--- src/rtl/spi_arb_pkg.sv ---
// Shared types for the SPI flash arbiter: state encoding and master indices.
package spi_arb_pkg;

    typedef enum logic [1:0] {
        IDLE = 2'd0,
        OWN0 = 2'd1,
        OWN1 = 2'd2,
        GAP  = 2'd3
    } arb_state_e;

    localparam logic M0 = 1'b0;
    localparam logic M1 = 1'b1;

    function automatic arb_state_e own_state(input logic idx);
        return (idx == M1) ? OWN1 : OWN0;
    endfunction

endpackage

--- src/rtl/spi_flash_arbiter_if.sv ---
// Signal bundle between the two SPI masters, the flash pins and the arbiter.
interface spi_flash_arbiter_if;
    import spi_arb_pkg::*;

    // mN_req asks for the bus; mN_gnt says mN owns it. A grant is only taken back
    // after the owner has both dropped req and returned csn high in one cycle.
    logic m0_req, m0_sck, m0_mosi, m0_csn, m0_gnt, m0_miso;
    logic m1_req, m1_sck, m1_mosi, m1_csn, m1_gnt, m1_miso;
    logic flash_miso, flash_sck, flash_mosi, flash_csn;
    logic busy, viol;
    arb_state_e state_dbg;

    modport slave (
        input  m0_req, m0_sck, m0_mosi, m0_csn,
        input  m1_req, m1_sck, m1_mosi, m1_csn,
        input  flash_miso,
        output m0_gnt, m0_miso, m1_gnt, m1_miso,
        output flash_sck, flash_mosi, flash_csn,
        output busy, viol, state_dbg
    );

    modport master (
        output m0_req, m0_sck, m0_mosi, m0_csn,
        output m1_req, m1_sck, m1_mosi, m1_csn,
        output flash_miso,
        input  m0_gnt, m0_miso, m1_gnt, m1_miso,
        input  flash_sck, flash_mosi, flash_csn,
        input  busy, viol, state_dbg
    );

endinterface

--- src/rtl/spi_arb_gap_timer.sv ---
// Loadable down-counter that saturates at zero; times the CS-high gap between owners.
module spi_arb_gap_timer #(
    parameter int unsigned W = 3
) (
    input  logic         clk,
    input  logic         rst,
    input  logic         load,
    input  logic [W-1:0] load_val,
    input  logic         dec,
    output logic         zero
);

    logic [W-1:0] cnt_q, cnt_d;

    always_comb begin
        cnt_d = cnt_q;
        if (load) begin
            cnt_d = load_val;
        end else if (dec && (cnt_q != '0)) begin
            cnt_d = cnt_q - 1'b1;
        end
    end

    always_ff @(posedge clk or posedge rst) begin
        if (rst) begin
            cnt_q <= '0;
        end else begin
            cnt_q <= cnt_d;
        end
    end

    assign zero = (cnt_q == '0);

endmodule

--- src/rtl/spi_flash_arbiter.sv ---
// Two-master SPI flash arbiter: grants at transaction boundaries, round-robin on
// contention, and forces an idle bus gap between owners.
module spi_flash_arbiter
    import spi_arb_pkg::*;
#(
    parameter int unsigned GAP_CYCLES = 4,
    parameter int unsigned FIRST_PRIO = 0
) (
    input logic          clk_48mhz,
    input logic          reset,
    spi_flash_arbiter_if.slave bus
);

    localparam int unsigned GAP_W = (GAP_CYCLES > 0) ? $clog2(GAP_CYCLES + 1) : 1;
    localparam logic [GAP_W-1:0] GAP_LOAD = (GAP_CYCLES > 0) ? GAP_W'(GAP_CYCLES - 1) : '0;
    localparam logic PRIO_RST = (FIRST_PRIO != 0);

    arb_state_e state_q, state_d;
    logic       ptr_q, ptr_d;
    logic       viol_q, viol_d;
    logic       gnt0_q, gnt0_d, gnt1_q, gnt1_d;
    logic       sck_q, sck_d, mosi_q, mosi_d, csn_q, csn_d;
    logic       gap_load, gap_dec, gap_zero;

    spi_arb_gap_timer #(.W(GAP_W)) u_gap_timer (
        .clk      (clk_48mhz),
        .rst      (reset),
        .load     (gap_load),
        .load_val (GAP_LOAD),
        .dec      (gap_dec),
        .zero     (gap_zero)
    );

    always_comb begin
        state_d  = state_q;
        ptr_d    = ptr_q;
        viol_d   = viol_q;
        gap_load = 1'b0;
        gap_dec  = 1'b0;
        case (state_q)
            IDLE: begin
                if (bus.m0_req && bus.m1_req) begin
                    state_d = own_state(ptr_q);
                    ptr_d   = ~ptr_q;
                end else if (bus.m0_req) begin
                    state_d = own_state(M0);
                end else if (bus.m1_req) begin
                    state_d = own_state(M1);
                end
            end
            OWN0: begin
                // Dropping req with csn still low is flagged but never cuts the transfer.
                if (!bus.m0_req) begin
                    if (bus.m0_csn) begin
                        state_d  = (GAP_CYCLES > 0) ? GAP : IDLE;
                        gap_load = (GAP_CYCLES > 0);
                    end else begin
                        viol_d = 1'b1;
                    end
                end
            end
            OWN1: begin
                if (!bus.m1_req) begin
                    if (bus.m1_csn) begin
                        state_d  = (GAP_CYCLES > 0) ? GAP : IDLE;
                        gap_load = (GAP_CYCLES > 0);
                    end else begin
                        viol_d = 1'b1;
                    end
                end
            end
            GAP: begin
                gap_dec = 1'b1;
                if (gap_zero) begin
                    state_d = IDLE;
                end
            end
            default: state_d = IDLE;
        endcase
    end

    // Flash pins follow the current owner one cycle late; idle bus otherwise.
    always_comb begin
        sck_d  = 1'b0;
        mosi_d = 1'b0;
        csn_d  = 1'b1;
        if (state_q == OWN0) begin
            sck_d  = bus.m0_sck;
            mosi_d = bus.m0_mosi;
            csn_d  = bus.m0_csn;
        end else if (state_q == OWN1) begin
            sck_d  = bus.m1_sck;
            mosi_d = bus.m1_mosi;
            csn_d  = bus.m1_csn;
        end
        gnt0_d = (state_d == OWN0);
        gnt1_d = (state_d == OWN1);
    end

    always_ff @(posedge clk_48mhz or posedge reset) begin
        if (reset) begin
            state_q <= IDLE;
            ptr_q   <= PRIO_RST;
            viol_q  <= 1'b0;
            gnt0_q  <= 1'b0;
            gnt1_q  <= 1'b0;
            sck_q   <= 1'b0;
            mosi_q  <= 1'b0;
            csn_q   <= 1'b1;
        end else begin
            state_q <= state_d;
            ptr_q   <= ptr_d;
            viol_q  <= viol_d;
            gnt0_q  <= gnt0_d;
            gnt1_q  <= gnt1_d;
            sck_q   <= sck_d;
            mosi_q  <= mosi_d;
            csn_q   <= csn_d;
        end
    end

    assign bus.m0_gnt     = gnt0_q;
    assign bus.m1_gnt     = gnt1_q;
    assign bus.m0_miso    = gnt0_q & bus.flash_miso;
    assign bus.m1_miso    = gnt1_q & bus.flash_miso;
    assign bus.flash_sck  = sck_q;
    assign bus.flash_mosi = mosi_q;
    assign bus.flash_csn  = csn_q;
    assign bus.busy       = (state_q != IDLE);
    assign bus.viol       = viol_q;
    assign bus.state_dbg  = state_q;

endmodule

--- src/flat_wrapper.sv ---
// flat-port wrapper written by rule: the top's interface ports become plain ports
module spi_flash_arbiter_flat import spi_arb_pkg::*;
#(
    parameter int unsigned GAP_CYCLES = 4,
    parameter int unsigned FIRST_PRIO = 0
)
  (clk_48mhz, reset, bus_m0_req, bus_m0_sck, bus_m0_mosi, bus_m0_csn, bus_m1_req, bus_m1_sck, bus_m1_mosi, bus_m1_csn, bus_flash_miso, bus_m0_gnt, bus_m0_miso, bus_m1_gnt, bus_m1_miso, bus_flash_sck, bus_flash_mosi, bus_flash_csn, bus_busy, bus_viol, bus_state_dbg);
  spi_flash_arbiter_if bus_i ();
  input logic clk_48mhz;
  input logic reset;
  input wire logic [$bits(bus_i.m0_req)-1:0] bus_m0_req;
  input wire logic [$bits(bus_i.m0_sck)-1:0] bus_m0_sck;
  input wire logic [$bits(bus_i.m0_mosi)-1:0] bus_m0_mosi;
  input wire logic [$bits(bus_i.m0_csn)-1:0] bus_m0_csn;
  input wire logic [$bits(bus_i.m1_req)-1:0] bus_m1_req;
  input wire logic [$bits(bus_i.m1_sck)-1:0] bus_m1_sck;
  input wire logic [$bits(bus_i.m1_mosi)-1:0] bus_m1_mosi;
  input wire logic [$bits(bus_i.m1_csn)-1:0] bus_m1_csn;
  input wire logic [$bits(bus_i.flash_miso)-1:0] bus_flash_miso;
  output wire logic [$bits(bus_i.m0_gnt)-1:0] bus_m0_gnt;
  output wire logic [$bits(bus_i.m0_miso)-1:0] bus_m0_miso;
  output wire logic [$bits(bus_i.m1_gnt)-1:0] bus_m1_gnt;
  output wire logic [$bits(bus_i.m1_miso)-1:0] bus_m1_miso;
  output wire logic [$bits(bus_i.flash_sck)-1:0] bus_flash_sck;
  output wire logic [$bits(bus_i.flash_mosi)-1:0] bus_flash_mosi;
  output wire logic [$bits(bus_i.flash_csn)-1:0] bus_flash_csn;
  output wire logic [$bits(bus_i.busy)-1:0] bus_busy;
  output wire logic [$bits(bus_i.viol)-1:0] bus_viol;
  output wire logic [$bits(bus_i.state_dbg)-1:0] bus_state_dbg;
  assign bus_i.m0_req = bus_m0_req;
  assign bus_i.m0_sck = bus_m0_sck;
  assign bus_i.m0_mosi = bus_m0_mosi;
  assign bus_i.m0_csn = bus_m0_csn;
  assign bus_i.m1_req = bus_m1_req;
  assign bus_i.m1_sck = bus_m1_sck;
  assign bus_i.m1_mosi = bus_m1_mosi;
  assign bus_i.m1_csn = bus_m1_csn;
  assign bus_i.flash_miso = bus_flash_miso;
  assign bus_m0_gnt = bus_i.m0_gnt;
  assign bus_m0_miso = bus_i.m0_miso;
  assign bus_m1_gnt = bus_i.m1_gnt;
  assign bus_m1_miso = bus_i.m1_miso;
  assign bus_flash_sck = bus_i.flash_sck;
  assign bus_flash_mosi = bus_i.flash_mosi;
  assign bus_flash_csn = bus_i.flash_csn;
  assign bus_busy = bus_i.busy;
  assign bus_viol = bus_i.viol;
  assign bus_state_dbg = bus_i.state_dbg;
  spi_flash_arbiter #(.GAP_CYCLES(GAP_CYCLES), .FIRST_PRIO(FIRST_PRIO)) u_core (.clk_48mhz(clk_48mhz), .reset(reset), .bus(bus_i));
endmodule
--- config.mk ---
export PLATFORM = ihp-sg13g2
export DESIGN_NAME = spi_flash_arbiter_flat
export DESIGN_NICKNAME = d
export VERILOG_FILES = /design/src/rtl/spi_arb_pkg.sv /design/src/rtl/spi_flash_arbiter_if.sv /design/src/rtl/spi_arb_gap_timer.sv /design/src/rtl/spi_flash_arbiter.sv /design/src/flat_wrapper.sv
export SDC_FILE = /design/constraint.sdc
export NUM_CORES = 1
export LEC_CHECK = 0
export ABC_AREA = 0
export ABC_CLOCK_PERIOD_IN_PS = 2050
export BUFFER_PORTS_ARGS = -buffer_cell sg13g2_buf_2
export CAP_MARGIN = 25
export CORE_AREA = 22 22 85 88
export DETAILED_ROUTE_END_ITERATION = 10
export DIE_AREA = 0 0 107 110
export PLACE_DENSITY_LB_ADDON = 0.12
export SYNTH_ARGS = -nofsm -noshare
export SYNTH_HDL_FRONTEND = slang
export SYNTH_SLANG_ARGS = --single-unit
--- constraint.sdc ---
create_clock -name clk_48mhz -period 2.05 [get_ports clk_48mhz]
set_input_delay 0.205 -clock clk_48mhz [delete_from_list [all_inputs] [get_ports clk_48mhz]]
set_output_delay 0.205 -clock clk_48mhz [all_outputs]
set_load 0.005 [all_outputs]
== Word level (Yosys, flattened, before mapping) ==
Index checks and enable logic that the tools add are counted.

* Bitwise logic cells: 3
* Shift operators: 0
* Add/sub/neg operators: 1
* Equal/unequal tests: 9
* Multiply operators: 0
* Muxes and demuxes: 29
* Order comparisons: 0
* Divide/modulo/power cells: 0
* Reductions and logical operators: 10

{| class="wikitable"
|+ Operators with widths
! operator !! number
|-
| $mux 2 || 9
|-
| $mux 1 || 15
|-
| $ne 2x2->1 const B || 4
|-
| $pmux 2 s4 || 1
|-
| $eq 2x2->1 const B || 3
|-
| $mux 3 || 2
|-
| $reduce_bool 2->1 || 3
|-
| $reduce_and 5->1 || 1
|-
| $eq 2x1->1 const B || 2
|-
| $pmux 1 s2 || 2
|-
| $logic_not 3->1 || 1
|-
| $reduce_bool 3->1 || 1
|-
| $sub 3x1->3 const B || 1
|-
| $and 1x1->1 || 2
|-
| $logic_and 1x1->1 || 2
|-
| $logic_not 2->1 || 1
|-
| $reduce_and 2->1 || 1
|-
| $not 1->1 || 1
|}

* Register bits: 12
* Latch bits: 0
* Output and inout port bits: 11
* Word-level logic and storage cells: 61
* ROM bits: 0
* RAM bits: 0
* Memories kept: 0

== Logic depth before layout (Yosys ltp) ==
Gate-level depths: netlist of run 1.

* Word-level depth: 5
* Depth in mapped cells: 4
* Depth with buffers taken out: 4

== Hierarchy ==
From an unflattened synthesis of run 1, not the netlist that was laid out.

* Cell total of the unflattened synthesis: 71
* Area, all modules: 1206.4 sq um

{| class="wikitable"
|+ By module, submodules not included
! module !! area each (sq um) !! times used !! cells an instance !! seq. area each (sq um)
|-
| spi_flash_arbiter || 910.7 || 1 || 53 || 440.9
|-
| spi_arb_gap_timer || 295.7 || 1 || 18 || 147.0
|}

== Least setup slack after synthesis of run 1 ==
Ideal clock, no wire load.

* Kind: register to register
* From: register u_core.state_q[0] (netlist: u_core.bus.state_dbg[0])
* To: register u_core.gnt1_q (netlist: u_core.bus.m1_gnt)
* Clock period less this slack: 813 ps
* Stages on the path, launching flop included: 5
* Data arrival time: 691 ps
* Slack: 1237 ps
* Library setup time: 122 ps
* Cell sequence: dfrbpq_1 > nor2b_2 > nand3b_1 > o21ai_1 > nor2b_1

* Longest elaborated chain between the ends: 5
* Elaborated cells between the ends (all ways): 14
* Classes of those cells: eq/ne (4); mux (9); reduce/logical (1)

{| class="wikitable"
|+ RTL lines
! what !! RTL line !! source
|-
| start: declaration || spi_flash_arbiter.sv:18 || <nowiki>arb_state_e state_q, state_d;</nowiki>
|-
| start signal: assignment || spi_flash_arbiter.sv:111 || <nowiki>state_q <= state_d;</nowiki>
|-
| $mux 2 || spi_flash_arbiter.sv:47 || <nowiki>end else if (bus.m1_req) begin</nowiki>
|-
| $mux 2 || spi_flash_arbiter.sv:45 || <nowiki>end else if (bus.m0_req) begin</nowiki>
|-
| $mux 2 || spi_flash_arbiter.sv:42 || <nowiki>if (bus.m0_req && bus.m1_req) begin</nowiki>
|-
| $pmux 2 s4 (*) || spi_flash_arbiter.sv:40 || <nowiki>case (state_q)</nowiki>
|-
| $eq 2x2->1 (*) || spi_flash_arbiter.sv:97 || <nowiki>gnt1_d = (state_d == OWN1);</nowiki>
|-
| via u_core.gnt1_d || spi_flash_arbiter.sv:21 || <nowiki>logic gnt0_q, gnt0_d, gnt1_q, gnt1_d;</nowiki>
|-
| end signal: assignment || spi_flash_arbiter.sv:115 || <nowiki>gnt1_q <= gnt1_d;</nowiki>
|-
| end: declaration || spi_flash_arbiter.sv:21 ||
|}

Mark *: on every way through the listed nets, which the timed path passes. The rest lies on a longest branch.
A chain may end at the register's enable or synchronous reset.

== Final worst setup path of run 1 ==
Same ends and word-level chain as after synthesis.

==> flow_summary.json, run 1 <==
{
  "seqPwrFrac_pct": 57.1,
  "ys_types": 19,
  "drive_above_1_share_pct": 31.0,
  "post_drt_wl_per_cell_um": 24.2,
  "final_antenna_net_count": 0,
  "cts_root_buf": "buf_2",
  "hold_viol": 0,
  "max_slew_margin_pct": 92.1,
  "routed-via-count": 463,
  "post-cts-setup-buffers": 0,
  "drt-initial-drc-count": 29,
  "min_period_ns": 1.04,
  "fin_setup_tns_ns": 0,
  "path_class": "reg -> reg",
  "dieArea_mm2": 0.0118,
  "worstPathArrival_ns": 1.09,
  "syn-cell-area_mm2": 0.00103,
  "wl_um": 2100,
  "slowest_delay_ns": 0.20,
  "grt_use_total_pct": 2.61,
  "nets": 100,
  "max-vdd-ir-drop_uv": 3120,
  "firstDrtPassIters": 3,
  "die_width_um": 107,
  "setup_viol_count_final": 0,
  "endpoint_kind": "flip-flop",
  "p_per_area_mw_per_mm2": 624,
  "max_freq_mhz": 965,
  "max-cap-violations": 0,
  "leakagePower_nw": 178,
  "initial_utilization_pct": 25.4,
  "p_comb_share_pct": 33.0,
  "syn_to_final_growth_pct": 23.3,
  "rsz0062_at_grt": "no",
  "p_clk_share_pct": 9.9,
  "start_kind": "flip-flop",
  "sw_frac_of_total_pct": 25.5,
  "synth_top_area_share_pct": 57.2,
  "grt_pass1_wl_um": 3180,
  "post_synth_inst_count": 60,
  "cts_hold_buf": 0,
  "crit_chain": "buf_1 > nor2b_2 > nand3b_1 > o21ai_1 > nor2b_1",
  "cts-resized-gates": 0,
  "die_h_um": 110,
  "grt_max_degree": 9,
  "io_pins": 22,
  "portBuffers": 21,
  "clk_pin_slew_ns": 0.07,
  "dpl.cell_count": 84,
  "drcViolationCount": 0,
  "cts_tree": "built",
  "p_total_mw": 0.791,
  "status": "finished, final reports clean",
  "nWellTaps": 0,
  "drv_slew": 0,
  "synth_seq_area_share_pct": 57.2,
  "hold_ws_ns": 0.183,
  "period_share_pct": 50.6,
  "synth_fp_nets": 71,
  "synth_area_leader_cell": "dfrbpq_1",
  "clock_path_buffers": 2,
  "overflow": 0,
  "power.internal_mw": 0.589,
  "dp_hpwl_um": 1740,
  "antenna_found_initial": 0,
  "clk_latency_ns": 0.17,
  "clock-sinks": 12,
  "layout.cells.non_filler": 87,
  "antenna_cells": 0,
  "r2r_setup_slack_ns": 1.01,
  "fill_cells": 281,
  "critPathMaxFanout": 8,
  "cp.required_ns": 2.10,
  "switchingPower_mw": 0.201,
  "synth.top_cells.by_area": "dfrbpq_1 57%, nand2b_1 6.2%, a21oi_1 3.5%",
  "hp-class": "in -> reg",
  "tightestPinTransition_ns": 0.199,
  "drv_fanout": 0,
  "via_per_inst": 5.32,
  "avgSynthCellArea_um2": 17.1,
  "numCtsBuffers": 3,
  "skew_ns": 0.00443,
  "grt_pass1_vias": 488,
  "ys_ff_latch": 12,
  "crit_slowest_cell": "dfrbpq_1",
  "synth_warnings": 1,
  "placementRows": 17,
  "gp_congestion": 0.453,
  "core_mm2": 0.00404,
  "h-tree-depth": 1
}
[kinds of logic after synthesis]
logic type / share of synthesized area (%)
buffers and inverters: 2.65
and+or+nand+nor: 27.0
DFF: 57.2
AOI/OAI and AO/OA: 11.7
xor gates and xnor gates: 1.41
[Yosys cell counts]
master,instances
nand2b_1,7
a21oi_1,4
nand3b_1,2
and2_1,3
nor2_1,3
dfrbpq_1,12
and3_1,1
inv_1,5
nor2b_2,1
nor3_1,2
or2_2,2
a22oi_1,2
xor2_1,1
nand2_1,4
a21o_1,2
nand3_1,2
o21ai_1,4
or2_1,1
nor2b_1,2
[state kept, by name, indices dropped and copies added (netlist names)]
name                      cells
u_core.u_gap_timer.cnt_q      3
u_core.bus.state_dbg          2
u_core.bus.flash_csn          1
u_core.bus.flash_mosi         1
u_core.bus.flash_sck          1
u_core.bus.m0_gnt             1
u_core.bus.m1_gnt             1
u_core.bus.viol               1
u_core.ptr_q                  1
[through the flow]
| step | area (µm²) | setup slack (ns) | utilization (%) |
|---|---|---|---|
| final | 1270 | 1.01 | 31.3 |
| after global routing | 1270 | 0.920 | 31.3 |
| after CTS | 1270 | 1.02 | 31.3 |
| after detailed placement | 1240 | 1.05 | 30.7 |
| after global placement | 1240 | 1.08 | 30.7 |
| after floorplan | 1030 | 1.24 | - |
[final timing paths]
check | from | end | depth (start not counted)
worst max register to register | u_core.bus.state_dbg[0] | u_core.bus.m1_gnt | 5
min in group asynchronous | reset | u_core.bus.flash_mosi | 2
worst max-delay path | u_core.bus.state_dbg[0] | u_core.bus.m1_gnt | 5
worst min-delay path | bus_m1_csn | u_core.bus.flash_csn | 2
max in group asynchronous | reset | u_core.u_gap_timer.cnt_q[0] | 3
worst min register to register | u_core.u_gap_timer.cnt_q[2] | u_core.u_gap_timer.cnt_q[2] | 1
[area by class of cell]
cell class	count	area, µm²	area share [%]
sequential	12	588	46.4
multi-input combinational	43	412	32.5
timing repair buffer	24	212	16.8
clock buffer	3	27.2	2.15
inverter	5	27.2	2.15
[power by group through the flow]
stage / logic (mW) / registers, mW / clock network [mW]
global route: 0.295 / 0.457 / 0.0883
detailed placement: 0.265 / 0.459 / 0
finish: 0.261 / 0.451 / 0.0783
global placement: 0.267 / 0.457 / 0
CTS: 0.268 / 0.452 / 0.0796
floorplan: 0.151 / 0.470 / 0
[placed cells by master, fill, tap and decap left out]
| master | count |
|---|---|
| buf_2 | 24 |
| and3_1 | 1 |
| nor2b_2 | 1 |
| and2_1 | 3 |
| nand2b_1 | 7 |
| dfrbpq_1 | 12 |
| nand2_1 | 4 |
| nor2_1 | 3 |
| a22oi_1 | 2 |
| xor2_1 | 1 |
| a21o_1 | 2 |
| inv_1 | 5 |
| a21oi_1 | 4 |
| or2_2 | 2 |
| o21ai_1 | 4 |
| or2_1 | 1 |
| buf_1 | 3 |
| nor2b_1 | 2 |
| nor3_1 | 2 |
| nand3_1 | 2 |
| nand3b_1 | 2 |
[critical path: cells and delay by family, from the launching register on]
kind	cells	cell delay [ns]
and+or+nand+nor	3	0.46
buffers and inverters	1	0.15
DFF	1	0.20
AOI/OAI and AO/OA	1	0.10
[metal layers]
metal	track usage (%)	up-vias	routed length, µm
Metal5	0	-	0
Metal3	3.41	0	835
Metal2	7.52	201	1270
Metal1	-	262	-
Metal4	0	0	0
No activity file was read; power rests on OpenSTA's default activity.
==> run 2: changes to the inputs <==
- ABC_CLOCK_PERIOD_IN_PS: 2050 -> 1050
- clock period: 2.05 -> 1.05 ns (I/O delays scaled with it)
==> run 2 against run 1 <==
Cell count is 1.1% higher. Die area stayed put. Sequential share of layout area down 0.33 points. Worst setup slack worse by 0.84 ns. Routed wire length down 1.7%. Critical endpoint is now u_core.u_gap_timer.cnt_q[2].
==> flow_summary.json, run 2 (synthesized netlist as in run 1, its figures left out) <==
{
  "rsz0062_at_grt": "no",
  "gp_congestion": 0.453,
  "fin_setup_tns_ns": 0,
  "cts_hold_buf": 0,
  "p_per_area_mw_per_mm2": 1210,
  "metal3WireLength_um": 831,
  "skew_ns": 0.00533,
  "die_h_um": 110,
  "nets": 101,
  "mostFrequentLayoutCell": "buf_2",
  "dieArea_mm2": 0.0118,
  "sw_frac_of_total_pct": 25.1,
  "antenna_cells": 0,
  "numCtsBuffers": 3,
  "max-cap-violations": 0,
  "p_total_mw": 1.55,
  "drive_above_1_share_pct": 31.8,
  "portBuffers": 21,
  "drt-initial-drc-count": 27,
  "clock_path_buffers": 2,
  "syn_to_final_growth_pct": 24.2,
  "overflow": 0,
  "die_width_um": 107,
  "top_register": "u_core.u_gap_timer.cnt_q",
  "routed-via-count": 451,
  "clk_latency_ns": 0.17,
  "firstDrtPassIters": 4,
  "core_mm2": 0.00404,
  "grt_max_degree": 9,
  "setup_viol_count_final": 0,
  "post-cts-setup-buffers": 0,
  "p_comb_share_pct": 31.7,
  "via_per_inst": 5.13,
  "wl_um": 2070,
  "post_drt_wl_per_cell_um": 23.5,
  "crit_chain": "nand2_1 > nor3_1 > nand2b_1 > and3_1",
  "grt_pass1_wl_um": 3100,
  "grt_use_total_pct": 2.53,
  "crit_family": "simple AND/OR/NAND/NOR gates",
  "power.internal_mw": 1.16,
  "hold_viol": 0,
  "max_slew_margin_pct": 91.6,
  "cp.required_ns": 1.11,
  "start_kind": "flip-flop",
  "max_freq_mhz": 1140,
  "critPathMaxFanout": 8,
  "status": "finished, final reports clean",
  "dp_hpwl_um": 1800,
  "placementRows": 17,
  "drv_slew": 0,
  "io_pins": 22,
  "r2r_setup_slack_ns": 0.17,
  "hp-class": "in -> reg",
  "endpoint_kind": "flip-flop",
  "worstPathArrival_ns": 0.94,
  "cts-resized-gates": 0,
  "leakagePower_nw": 177,
  "hold_ws_ns": 0.0888,
  "final_cell_mix": "25 x buf_2, 12 x dfrbpq_1, 7 x nand2b_1, 5 x inv_1",
  "initial_utilization_pct": 25.4,
  "cts_root_buf": "buf_2",
  "seqPwrFrac_pct": 59.0,
  "largest_register_ffs": 3,
  "p_clk_share_pct": 9.3,
  "cts_tree": "built",
  "grt_pass1_vias": 474,
  "path_class": "reg -> reg",
  "clk_pin_slew_ns": 0.07,
  "tightestPinTransition_ns": 0.211,
  "wl_metal4_um": 2,
  "nWellTaps": 0,
  "antenna_found_initial": 0,
  "slowest_delay_ns": 0.28,
  "clock-sinks": 12,
  "switchingPower_mw": 0.388,
  "period_share_pct": 83.8,
  "path_buf_inv": 0,
  "final_antenna_net_count": 0,
  "drv_fanout": 0,
  "drcViolationCount": 0,
  "crit_slowest_cell": "dfrbpq_1",
  "h-tree-depth": 1,
  "min_period_ns": 0.880,
  "wl_metal2_um": 1240,
  "max-vdd-ir-drop_uv": 3510
}
## run 2: cell count changes in the layout (fill, tap and decap cells not counted)
cell,before,now
buf_2,24,25
## run 2: layer usage
layer / vias up / track usage [%] / share of wire, %
Metal5: - / 0 / 0
Metal4: 0 / 0 / 0.097
Metal3: 2 / 3.47 / 40
Metal2: 184 / 7.07 / 60
Metal1: 265 / - / -
## run 2: cell type report
class	count	area, µm²
Timing Repair Buffer	25	221
Multi-Input combinational cell	43	412
Inverter	5	27.2
Sequential cell	12	588
Clock buffer	3	27.2
Fill cell	276	2770
## run 2: through the flow
step	utilization (%)	setup WS (ns)	instances	area (µm²)
floorplan	-	0.237	60	1030
global placement	30.9	0.199	85	1250
detailed placement	30.9	0.186	85	1250
CTS	31.6	0.166	88	1280
global route	31.6	0.0876	88	1280
finish	31.6	0.170	88	1280
## run 2: worst paths after layout
check | start | cells after the start | end
hold / removal | bus_m1_csn | 2 | u_core.bus.flash_csn
max in group asynchronous | reset | 3 | u_core.u_gap_timer.cnt_q[0]
min in group asynchronous | reset | 2 | u_core.bus.state_dbg[1]
hold reg to reg | u_core.ptr_q | 1 | u_core.ptr_q
setup reg to reg | u_core.bus.state_dbg[1] | 4 | u_core.u_gap_timer.cnt_q[2]
setup / recovery | u_core.bus.state_dbg[1] | 4 | u_core.u_gap_timer.cnt_q[2]
## run 2: power groups by stage
stage	clock network (mW)	logic [mW]	registers (mW)
after CTS	0.150	0.507	0.913
after global routing	0.169	0.553	0.928
after detailed placement	0	0.499	0.929
after floorplan	0	0.295	0.917
after global placement	0	0.509	0.924
final	0.144	0.491	0.912
